File: config.mk
export PLATFORM = ihp-sg13g2
export DESIGN_NAME = pwm_cycle_bank
export DESIGN_NICKNAME = d
export VERILOG_FILES = /design/src/rtl/pwm_cycle_bank.sv
export SDC_FILE = /design/constraint.sdc
export NUM_CORES = 1
export LEC_CHECK = 0
export BUFFER_PORTS_ARGS = -buffer_cell sg13g2_buf_2
export CELL_PAD_IN_SITES_DETAIL_PLACEMENT = 2
export CELL_PAD_IN_SITES_GLOBAL_PLACEMENT = 2
export CORE_MARGIN = 24
export CORE_UTILIZATION = 39
export CTS_CLUSTER_DIAMETER = 60
export CTS_CLUSTER_SIZE = 6
export DETAILED_ROUTE_END_ITERATION = 8
export PLACE_DENSITY_LB_ADDON = 0.1
export REMOVE_ABC_BUFFERS = 1
export SLEW_MARGIN = 20
export SYNTH_ARGS = -nofsm -noshare
export SYNTH_HDL_FRONTEND = slang
export SYNTH_SLANG_ARGS = --single-unit
File: constraint.sdc
create_clock -name clk -period 2.7 [get_ports clk]
set_input_delay 0.27 -clock clk [delete_from_list [all_inputs] [get_ports clk]]
set_output_delay 0.27 -clock clk [all_outputs]
set_load 0.01 [all_outputs]
File: src/rtl/pwm_cycle_bank.sv
// pwm_cycle_bank: multi-channel LED brightness cycler.
// One shared PWM counter drives every channel, so all LEDs stay phase-aligned.
// Each channel has its own prescaler, which paces its brightness level.
// The 2-bit mode selects off, on, breathe (triangle) or blink (0/MAX toggle).
// Level, direction and prescaler state persist across mode changes; only reset clears them.
module pwm_cycle_bank #(
  parameter int CHANNELS = 3,
  parameter int SPEED_W  = 16,
  parameter int PWM_W    = 8
) (
  input  logic                          clk,
  input  logic                          rst,
  input  logic                          enable,
  input  logic [CHANNELS*SPEED_W-1:0]   speed,
  input  logic [CHANNELS*2-1:0]         mode,
  output logic [CHANNELS-1:0]           led,
  output logic                          pwm_wrap
);

  typedef enum logic [1:0] {
    MODE_OFF     = 2'b00,
    MODE_ON      = 2'b01,
    MODE_BREATHE = 2'b10,
    MODE_BLINK   = 2'b11
  } mode_e;

  localparam logic [PWM_W-1:0]   LVL_MAX  = '1;
  localparam logic [PWM_W-1:0]   LVL_ZERO = '0;
  localparam logic [PWM_W-1:0]   LVL_ONE  = {{(PWM_W-1){1'b0}}, 1'b1};
  localparam logic [SPEED_W-1:0] SPD_ZERO = '0;
  localparam logic [SPEED_W-1:0] SPD_ONE  = {{(SPEED_W-1){1'b0}}, 1'b1};

  // Per-channel views of the flat input buses.
  logic [CHANNELS-1:0][SPEED_W-1:0] speed_ch;
  logic [CHANNELS-1:0][1:0]         mode_ch;

  assign speed_ch = speed;
  assign mode_ch  = mode;

  logic [PWM_W-1:0]                 pwm_cnt_q, pwm_cnt_d;
  logic                             pwm_wrap_q, pwm_wrap_d;
  logic [CHANNELS-1:0]              led_q, led_d;
  logic [CHANNELS-1:0][SPEED_W-1:0] presc_q, presc_d;
  logic [CHANNELS-1:0][PWM_W-1:0]   level_q, level_d;
  // 1 = stepping down; meaningful only in breathe mode.
  logic [CHANNELS-1:0]              dir_down_q, dir_down_d;
  logic [CHANNELS-1:0]              tick;

  // Next-state logic for the shared counter, the prescalers, the levels and the outputs.
  always_comb begin
    pwm_cnt_d  = pwm_cnt_q + LVL_ONE;
    pwm_wrap_d = (pwm_cnt_q == LVL_MAX);
    presc_d    = presc_q;
    level_d    = level_q;
    dir_down_d = dir_down_q;
    tick       = '0;
    led_d      = '0;

    for (int i = 0; i < CHANNELS; i++) begin
      // A zero speed disables ticking entirely; the >= compare keeps a
      // speed reduction from overshooting the terminal count.
      if (enable) begin
        if (speed_ch[i] == SPD_ZERO) begin
          presc_d[i] = SPD_ZERO;
        end else if (presc_q[i] >= (speed_ch[i] - SPD_ONE)) begin
          presc_d[i] = SPD_ZERO;
          tick[i]    = 1'b1;
        end else begin
          presc_d[i] = presc_q[i] + SPD_ONE;
        end
      end

      if (tick[i]) begin
        case (mode_e'(mode_ch[i]))
          MODE_BREATHE: begin
            if (!dir_down_q[i]) begin
              // Level may already sit at MAX if blink left it there; turn around rather than wrap.
              if (level_q[i] == LVL_MAX) begin
                level_d[i]    = level_q[i] - LVL_ONE;
                dir_down_d[i] = 1'b1;
              end else begin
                level_d[i] = level_q[i] + LVL_ONE;
                if (level_q[i] + LVL_ONE == LVL_MAX) dir_down_d[i] = 1'b1;
              end
            end else begin
              if (level_q[i] == LVL_ZERO) begin
                level_d[i]    = level_q[i] + LVL_ONE;
                dir_down_d[i] = 1'b0;
              end else begin
                level_d[i] = level_q[i] - LVL_ONE;
                if (level_q[i] == LVL_ONE) dir_down_d[i] = 1'b0;
              end
            end
          end
          MODE_BLINK: begin
            level_d[i] = (level_q[i] != LVL_ZERO) ? LVL_ZERO : LVL_MAX;
          end
          default: begin
            level_d[i] = level_q[i];
          end
        endcase
      end

      case (mode_e'(mode_ch[i]))
        MODE_OFF: led_d[i] = 1'b0;
        MODE_ON:  led_d[i] = 1'b1;
        default:  led_d[i] = (pwm_cnt_q < level_q[i]);
      endcase
    end
  end

  // State registers with synchronous active-low reset.
  always_ff @(posedge clk) begin
    if (!rst) begin
      pwm_cnt_q  <= '0;
      pwm_wrap_q <= 1'b0;
      led_q      <= '0;
      presc_q    <= '0;
      level_q    <= '0;
      dir_down_q <= '0;
    end else begin
      pwm_cnt_q  <= pwm_cnt_d;
      pwm_wrap_q <= pwm_wrap_d;
      led_q      <= led_d;
      presc_q    <= presc_d;
      level_q    <= level_d;
      dir_down_q <= dir_down_d;
    end
  end

  assign led      = led_q;
  assign pwm_wrap = pwm_wrap_q;

endmodule

==> impl_metrics.env, run 1 <==
export IMPL_vias=7447
export IMPL_pin_count=61
export IMPL_required_ns=2.87
export IMPL_rsz0062_at_grt="false"
export IMPL_grt_usage=0.0773
export IMPL_initial_core_util=0.398
export IMPL_taps=0
export IMPL_cts_made_buffers=17
export IMPL_min_from="mode[1]"
export IMPL_dr_pass1_iters=4
export IMPL_wl_per_cell_um=26.1
export IMPL_leakagePower_nw=1240
export IMPL_setup_violations=0
export IMPL_route_metal3_wl_um=14200
export IMPL_ctsHtreeMaxLevel=4
export IMPL_setup_worst_path_start="speed[19]"
export IMPL_postCtsSetupRepairBufs=0
export IMPL_power_density_cell_area_nw_per_um2=216
export IMPL_avgViaCountPerCell=6.15
export IMPL_syn_inst=1088
export IMPL_dieHeight_um=237
export IMPL_antenna_found_initial=0
export IMPL_antennaDiodeCount=0
export IMPL_drv_cap=0
export IMPL_finalSetupTns_ns=0
export IMPL_rows=49
export IMPL_period_share=0.826
export IMPL_timing_fmax_ghz=0.449
export IMPL_dr_wl_metal4_um=384
export IMPL_wl_um=31600
export IMPL_peakVddDrop_uv=4630
export IMPL_gp_congestion=0.495
export IMPL_grt_pass1_wl_um=51900
export IMPL_yosysSeqAreaShare=0.306
export IMPL_cts_sinks=87
export IMPL_crit_type="input pin to register"
export IMPL_cts_max_path_buffers=2
export IMPL_synth_seq_cells=87
export IMPL_cts_hold_buf=0
export IMPL_core_um2=34900
export IMPL_root_buffer="buf_8"
export IMPL_die_area_um2=56100
export IMPL_portBuffers=60
export IMPL_grt_max_degree=17
export IMPL_drive_gt1_frac=0.0744
export IMPL_syn_avg_cell_area_um2=12.8
export IMPL_hold_ws_ns=0.169
export IMPL_path_clk_slew_ns=0.03
export IMPL_drt_metal2_wl_um=17000
export IMPL_hold_viol_final=0
export IMPL_clk_latency_ns=0.30
export IMPL_finClkSkew_ns=0.00632
export IMPL_syn_to_final_growth_pct=10.5
export IMPL_hpwl_um=25200
export IMPL_cts_tree="built"
export IMPL_yosys_warnings=1
export IMPL_cp_slowest_cell="or4_1"
export IMPL_cp_cell_sequence="buf_2 > or4_1 > or4_1 > or2_1 > a221oi_1 > o21ai_1 > nor2_1 > a21oi_1 > and4_1 > o21ai_1 > buf_1 > a21oi_1"
export IMPL_netlist_cell_type_count=33
export IMPL_end_kind="register"
export IMPL_critPathArrivalTime_ns=2.40
export IMPL_drt_iter0_drc=383
export IMPL_r2r_start="presc_q[0]$_SDFFE_PN0P_"
export IMPL_netlist_area_um2=13900
export IMPL_cp_max_fo=8
export IMPL_slew_viol_final=0
export IMPL_drv_fanout=1
export IMPL_status="finished, violations left"
export IMPL_antenna_left=0
export IMPL_overflow=0
export IMPL_period_needed_ns=2.23
export IMPL_hp_class="input pin to register"
export IMPL_cts_resized=0
export IMPL_violations="max-fanout violations"
export IMPL_cpPeakStageDelay_ns=0.30
export IMPL_drcViolationCount=0
export IMPL_worst_pin_slew_ns=0.494
export IMPL_grt_pass1_vias=8132
export IMPL_cp_start_kind="input pin"
export IMPL_slew_limit_headroom=0.803
export IMPL_die_x_um=237
export IMPL_nets=1260
-- flip-flops by register name, summed over array words and instances, names as in the netlist --
| signal | count |
|---|---|
| pwm_wrap | 1 |
| pwm_cnt_q | 8 |
| dir_down_q | 3 |
| level_q | 24 |
| presc_q | 48 |
| led | 3 |
-- worst max-delay path, delay by kind of cell --
| family | cells | cell delay (ns) |
|---|---|---|
| compound gates | 5 | 0.87 |
| simple gates | 5 | 0.93 |
| buf+inv | 2 | 0.33 |
-- kinds of logic after synthesis --
group | count (synthesis) | share of synthesized area
AOI/OAI and AO/OA | 282 | 0.208
DFF | 87 | 0.306
muxes | 5 | 0.00652
other | 1 | 0.000521
and+or+nand+nor | 474 | 0.314
xor gates and xnor gates | 73 | 0.0761
buffers and inverters | 166 | 0.0890
-- metal layers --
layer,global-route usage,vias to the layer above,share of wire
Metal1,-,4000,-
Metal2,0.190,3377,0.54
Metal3,0.125,70,0.45
Metal4,0,0,0.012
Metal5,0,-,0
-- stage by stage --
stage | util | power, mW | worst slack [ns] | cell area (um^2) | instances
2_1_floorplan | - | 1.90 | 0.329 | 13600 | 1067
3_3_place_gp | 0.417 | 2.00 | 0.238 | 14600 | 1184
3_5_place_dp | 0.417 | 2.01 | 0.157 | 14600 | 1184
4_1_cts | 0.440 | 3.36 | 0.488 | 15400 | 1210
5_1_grt | 0.440 | 3.44 | 0.335 | 15400 | 1210
6_report | 0.440 | 3.33 | 0.470 | 15400 | 1210
-- final timing paths --
path                              end  slack [ns]  cells after the start
min reg2reg  level_q[20]$_SDFFE_PN0P_        0.31                      2
min                 led[0]$_SDFF_PN0_        0.17                      2
max reg2reg   presc_q[2]$_SDFFE_PN0P_        0.64                     11
max          presc_q[21]$_SDFFE_PN0P_        0.47                     12
-- cell type report --
| class | count | area [um^2] |
|---|---|---|
| fill | 2479 | 19600 |
| inverter | 59 | 321 |
| timing repair buffer | 117 | 958 |
| tie | 87 | 631 |
| clock inverter | 9 | 49.0 |
| multi-input combinational | 834 | 8410 |
| sequential | 87 | 4260 |
| clock buffer | 17 | 749 |
-- power breakdown --
part / switching (mW) / internal [mW]
logic: 0.136 / 0.0784
clock network: 0.442 / 0.897
registers: 0.0142 / 1.76
-- cells in the final DEF (no fill, tap or decap), types with 25 or more instances in the layout --
cell type	synthesis	final
a21o_1	26	26
a21oi_1	106	106
a221oi_1	34	34
buf_1	77	57
buf_2	19	60
dfrbpq_1	87	87
inv_1	59	68
nand2_1	79	79
nand2b_1	33	33
nand3_1	63	63
nor2_1	81	81
nor2b_1	28	28
nor3_1	67	67
o21ai_1	98	98
or2_1	25	25
tiehi	1	87
xnor2_1	54	54
-- cell usage after synthesis (all sizes together) --
master	n	share of area
or3	10	0.0091
xnor2	54	0.056
or2	25	0.016
nand3b	12	0.011
a21o	26	0.024
xor2	19	0.020
nor3	70	0.047
nor2	81	0.042
tiehi	1	0.00052
nand3	63	0.041
inv	59	0.023
and2	13	0.0085
nand2b	33	0.022
nor2b	28	0.018
and3	7	0.0064
a21oi	111	0.074
nand2	79	0.041
a221oi	34	0.035
a22oi	13	0.010
and4	11	0.011
nor4	22	0.021
o21ai	98	0.064
buf	107	0.066
or4	12	0.013
nand4	8	0.0063
dfrbpq	87	0.31
mux2	5	0.0065
Note: power is estimated with default switching activity, not from simulation.
==> inputs of run 2 (changes only) <==
- CORE_UTILIZATION: 39 -> 35
- clock period: 2.7 -> 1.9 ns (I/O delays scaled with it)
==> run 2 against run 1 <==
Against the previous run: sequential share of layout area decreased by 3.3 points; largest cell class unchanged; die area increased by 9.1%; clock-buffer cell count unchanged; critical endpoint is now level_q[6]$_SDFFE_PN0P_; global-route usage about the same; total power increased by 45%; utilization increased by 0.71 points; the flow finishes with violations (max-fanout violations, negative setup slack); sequential cell count unchanged.
==> impl_metrics.env, run 2 (synthesis results as in run 1) <==
export IMPL_wl_per_cell_um=26.3
export IMPL_mostFrequentLayoutCell="buf_1"
export IMPL_finClkSkew_ns=0.00469
export IMPL_clk_latency_ns=0.30
export IMPL_power_density_cell_area_nw_per_um2=275
export IMPL_rsz0062_at_grt="true"
export IMPL_cts_hold_buf=0
export IMPL_initial_core_util=0.355
export IMPL_nets=1434
export IMPL_path_clk_slew_ns=0.03
export IMPL_antenna_left=0
export IMPL_rows=52
export IMPL_leakagePower_nw=1390
export IMPL_slew_viol_final=0
export IMPL_drive_gt1_frac=0.158
export IMPL_gp_congestion=0.498
export IMPL_peakVddDrop_uv=10800
export IMPL_final_cell_mix="193 x buf_1, 98 x o21ai_1, 87 x tiehi"
export IMPL_cts_made_buffers=17
export IMPL_cp_start_kind="register"
export IMPL_grt_pass1_wl_um=57500
export IMPL_required_ns=2.07
export IMPL_vias=8136
export IMPL_wl_um=36400
export IMPL_cts_sinks=87
export IMPL_grt_usage=0.0776
export IMPL_cp_max_fo=8
export IMPL_status="finished, violations left"
export IMPL_root_buffer="buf_8"
export IMPL_placed_area_um2=15800
export IMPL_drcViolationCount=0
export IMPL_antenna_found_initial=0
export IMPL_violations="max-fanout violations, negative setup slack"
export IMPL_antennaDiodeCount=0
export IMPL_hpwl_um=28300
export IMPL_drt_iter0_drc=441
export IMPL_end_kind="register"
export IMPL_largest_reg_flops=48
export IMPL_taps=0
export IMPL_pin_count=61
export IMPL_grt_pass1_vias=8894
export IMPL_period_share=1.01
export IMPL_hold_viol_final=0
export IMPL_stdcell_area_um2=17500
export IMPL_cts_max_path_buffers=2
export IMPL_drv_fanout=1
export IMPL_hp_class="input pin to register"
export IMPL_syn_to_final_growth_pct=25.8
export IMPL_worst_pin_slew_ns=0.270
export IMPL_cts_tree="built"
export IMPL_crit_type="register to register"
export IMPL_regMostFlops="presc_q"
export IMPL_timing_fmax_ghz=0.519
export IMPL_grt_max_degree=17
export IMPL_worst_slack_ns=-0.0265
export IMPL_die_x_um=247
export IMPL_hold_ws_ns=0.0585
export IMPL_drv_cap=0
export IMPL_slew_limit_headroom=0.892
export IMPL_overflow=0
export IMPL_critPathArrivalTime_ns=2.09
export IMPL_period_needed_ns=1.93
export IMPL_avgViaCountPerCell=5.88
export IMPL_ctsHtreeMaxLevel=4
export IMPL_die_area_um2=61200
export IMPL_dr_pass1_iters=4
export IMPL_portBuffers=60
export IMPL_top_regs="presc_q x48, level_q x24, pwm_cnt_q x8"
export IMPL_dieHeight_um=247
export IMPL_core_um2=39200
export IMPL_setup_violations=15
run 2: per-stage QoR:
step	std cells	utilization	power (mW)	TNS, ns	setup slack (ns)
after floorplan	1067	-	2.69	-12.05	-0.391
after global placement	1336	0.405	2.88	-13.17	-0.276
after detailed placement	1336	0.405	2.90	-17.99	-0.348
after CTS	1367	0.427	4.84	0	0.00240
after global routing	1384	0.447	4.98	-8.56	-0.193
final	1384	0.447	4.82	-0.263	-0.0265
run 2: path summary, 6_finish.rpt:
path                                                from                  endpoint  slack [ns]  depth (start not counted)
worst max register to register   presc_q[0]$_SDFFE_PN0P_   level_q[6]$_SDFFE_PN0P_       -0.03                         13
worst max-delay path             presc_q[0]$_SDFFE_PN0P_   level_q[6]$_SDFFE_PN0P_       -0.03                         13
worst min register to register  presc_q[47]$_SDFFE_PN0P_  presc_q[47]$_SDFFE_PN0P_        0.33                          2
worst min-delay path                             mode[5]         led[2]$_SDFF_PN0_        0.06                          2
run 2: per-layer routing:
metal	vias up	track usage	wire length, um
Metal1	4363	-	-
Metal2	3683	0.199	20800
Metal3	90	0.119	15000
Metal4	0	0	504
Metal5	-	0	0
run 2: power by group:
| part | switching, mW | internal, mW |
|---|---|---|
| sequential | 0.0180 | 2.51 |
| combinational | 0.227 | 0.144 |
| clock | 0.653 | 1.28 |
| total | 0.898 | 3.92 |
run 2: area by class of cell:
| type | count | area [um^2] |
|---|---|---|
| clock inverters | 9 | 49.0 |
| flip-flops and latches | 87 | 4270 |
| inverters | 59 | 321 |
| clock buffers | 17 | 749 |
| fillers | 2769 | 21600 |
| tie cells | 87 | 631 |
| repair buffers | 291 | 2560 |
| multi-input cells | 834 | 8930 |
run 2: worst max-delay path: stages, from the launching register on:
cell,delay (ns)
dfrbpq_2,0.24
nand2b_1,0.09
a221oi_1,0.17
a22oi_1,0.15
nand2b_1,0.11
a221oi_1,0.18
buf_2,0.13
o21ai_1,0.08
a21oi_2,0.12
buf_1,0.09
or3_2,0.16
buf_2,0.11
a21oi_2,0.06
nor3_2,0.08
run 2: repair_timing:
item / CTS / global route
gates resized for setup: 8 / 108
pin swaps: 8 / 61
setup endpoints to repair: 54 / 74
setup buffers: 5 / 17
==> inputs of run 3 (changes only) <==
--- a/config.mk
+++ b/config.mk
@@ -11,3 +11,3 @@
 export CORE_MARGIN = 24
-export CORE_UTILIZATION = 35
+export CORE_UTILIZATION = 39
 export CTS_CLUSTER_DIAMETER = 60
==> constraint.sdc (replaced) <==
create_clock -name clk -period 1.8 [get_ports clk]
set_input_delay 0.09 -clock clk [delete_from_list [all_inputs] [get_ports clk]]
set_output_delay 0.09 -clock clk [all_outputs]
set_load 0.01 [all_outputs]
==> run 3 against run 2 <==
Against the previous run: the run still ends with max-fanout violations, negative setup slack unresolved; sequential share of layout area barely moved; combinational power up 8.1%; utilization grew 5.3 points; worst setup slack got worse by 0.035 ns; critical path depth down 2; hold slack got worse by 0.048 ns; clock skew rose by 0.0058 ns; register-to-register slack got worse by 0.04 ns; total power up 5.3%; sequential cell count unchanged; via count rose by 1.6%; first-iteration DRC count grew 7.3%; critical endpoint is now presc_q[47]$_SDFFE_PN0P_; highest routed layer unchanged.
==> impl_metrics.env, run 3 (synthesis results as in run 1) <==
export IMPL_cp_max_fo=5
export IMPL_portBuffers=60
export IMPL_cpPeakStageDelay_ns=0.21
export IMPL_nets=1445
export IMPL_die_area_um2=56100
export IMPL_cp_endpoint="presc_q[47]$_SDFFE_PN0P_"
export IMPL_critPathArrivalTime_ns=2.03
export IMPL_top_regs="presc_q x48, level_q x24, pwm_cnt_q x8"
export IMPL_worst_path_stages=11
export IMPL_power_density_cell_area_nw_per_um2=290
export IMPL_cp_start_kind="register"
export IMPL_drcViolationCount=0
export IMPL_leakagePower_nw=1130
export IMPL_worst_pin_slew_ns=0.257
export IMPL_regArea_um2=4280
export IMPL_stdcell_area_um2=17500
export IMPL_taps=0
export IMPL_placed_area_um2=15800
export IMPL_initial_core_util=0.398
export IMPL_antenna_found_initial=0
export IMPL_pin_count=61
export IMPL_setup_violations=11
export IMPL_period_needed_ns=1.86
export IMPL_ctsHtreeMaxLevel=4
export IMPL_cts_tree="built"
export IMPL_finClkSkew_ns=0.0105
export IMPL_wl_um=36700
export IMPL_seqPwrFrac=0.524
export IMPL_cp_slowest_cell="dfrbpq_2"
export IMPL_finalPower_mw=5.08
export IMPL_final_cell_mix="194 x buf_1, 98 x o21ai_1, 87 x tiehi"
export IMPL_worst_slack_ns=-0.0616
export IMPL_dr_pass1_iters=4
export IMPL_grt_pass1_wl_um=57100
export IMPL_drv_cap=0
export IMPL_path_buf_inv=2
export IMPL_internal_power_mw=4.15
export IMPL_period_share=1.03
export IMPL_finalSetupTns_ns=-0.150
export IMPL_grt_max_degree=17
export IMPL_cts_max_path_buffers=2
export IMPL_status="finished, violations left"
export IMPL_antennaDiodeCount=0
export IMPL_slew_viol_final=0
export IMPL_grt_pass1_vias=9086
export IMPL_hpwl_um=27600
export IMPL_r2r_start="presc_q[32]$_SDFFE_PN0P_"
export IMPL_drive_gt1_frac=0.148
export IMPL_required_ns=1.97
export IMPL_fillCellCount=2393
export IMPL_antenna_left=0
export IMPL_crit_type="register to register"
export IMPL_r2r_cells=11
export IMPL_dieHeight_um=237
export IMPL_overflow=0
export IMPL_mostFrequentLayoutCell="buf_1"
export IMPL_drv_fanout=1
export IMPL_die_x_um=237
export IMPL_largest_reg_flops=48
export IMPL_end_kind="register"
export IMPL_root_buffer="buf_8"
export IMPL_violations="max-fanout violations, negative setup slack"
export IMPL_hp_class="input pin to register"
export IMPL_p_switching_uw=926
export IMPL_syn_to_final_growth_pct=25.7
export IMPL_drt_iter0_drc=473
export IMPL_clock_power_share=0.397
export IMPL_wl_per_cell_um=26.3
export IMPL_avgViaCountPerCell=5.93
export IMPL_cts_made_buffers=17
export IMPL_timing_fmax_ghz=0.537
export IMPL_multi_input_area_um2=8800
export IMPL_combPwrFrac=0.079
export IMPL_reg2reg_slack_ns=-0.06
export IMPL_cpLargestDelayFamily="simple AND/OR/NAND/NOR gates"
export IMPL_setup_worst_path_start="presc_q[32]$_SDFFE_PN0P_"
export IMPL_switching_share=0.182
export IMPL_hold_viol_final=0
export IMPL_cts_sinks=87
export IMPL_min_from="rst"
export IMPL_vias=8268
export IMPL_clk_latency_ns=0.31
export IMPL_regMostFlops="presc_q"
export IMPL_pre_cts_ws_ns=-0.336
export IMPL_peakVddDrop_uv=23200
export IMPL_reg2reg_to="presc_q[47]$_SDFFE_PN0P_"
export IMPL_path_clk_slew_ns=0.03
export IMPL_rsz0062_at_grt="true"
export IMPL_slew_limit_headroom=0.898
export IMPL_hold_ws_ns=0.0101
export IMPL_grt_usage=0.0845
export IMPL_cp_cell_sequence="buf_1 > buf_8 > and4_1 > and3_1 > and4_1 > nand3_1 > nor2_2 > nand3_1 > or2_1 > or3_1 > a221oi_1"
export IMPL_rows=49
export IMPL_gp_congestion=0.492
export IMPL_core_um2=34900
run 3: stage by stage:
stage	cells	util
after floorplan	1067	-
after global placement	1329	0.453
after detailed placement	1329	0.453
after CTS	1364	0.479
after global routing	1395	0.501
final	1395	0.501
run 3: power groups by stage:
stage	Sequential, mW	Clock (mW)	Combinational, mW
floorplan	2.68	0	0.164
global placement	2.68	0	0.358
detailed placement	2.68	0	0.372
CTS	2.66	2.04	0.378
global route	2.66	2.13	0.449
finish	2.66	2.02	0.401
run 3: worst min path at each step:
stage | slack (ns) | depth (start not counted) | end
2_1_floorplan | 0.16 | 1 | presc_q[20]$_SDFFE_PN0P_
3_3_place_gp | 0.28 | 2 | led[0]$_SDFF_PN0_
3_5_place_dp | 0.29 | 2 | led[0]$_SDFF_PN0_
4_1_cts | 0.003 | 3 | presc_q[17]$_SDFFE_PN0P_
5_1_grt | 0.002 | 3 | presc_q[17]$_SDFFE_PN0P_
6_report | 0.01 | 3 | presc_q[17]$_SDFFE_PN0P_
run 3: cell type report:
cell class              count  share of cell area
multi-input cells         834               0.503
flip-flops and latches     87               0.244
clock inverters             9             0.00280
repair buffers            302               0.153
inverters                  59              0.0184
tie cells                  87              0.0361
clock buffers              17              0.0428
run 3: timing repair:
item | in CTS | in global routing
endpoints found under the hold margin | 2 | 0
setup endpoints to repair | 52 | 75
gates resized for setup | 6 | 85
gates cloned | 0 | 0
hold buffers | 2 | 0
pin swaps | 11 | 75
setup buffers | 7 | 34
run 3: metal layers:
layer / GRT usage / vias to the layer above / routed length (um)
Metal2: 0.214 / 3804 / 20600
Metal3: 0.132 / 91 / 15700
Metal1: - / 4373 / -
Metal4: 0 / 0 / 381
Metal5: 0 / - / 0
run 3: worst min-delay path: cells and delay by family:
kind,cells,cell delay (ns)
AO/OA/AOI/OAI,1,0.03
buffers and inverters,1,0.10
AND/OR/NAND/NOR,1,0.05
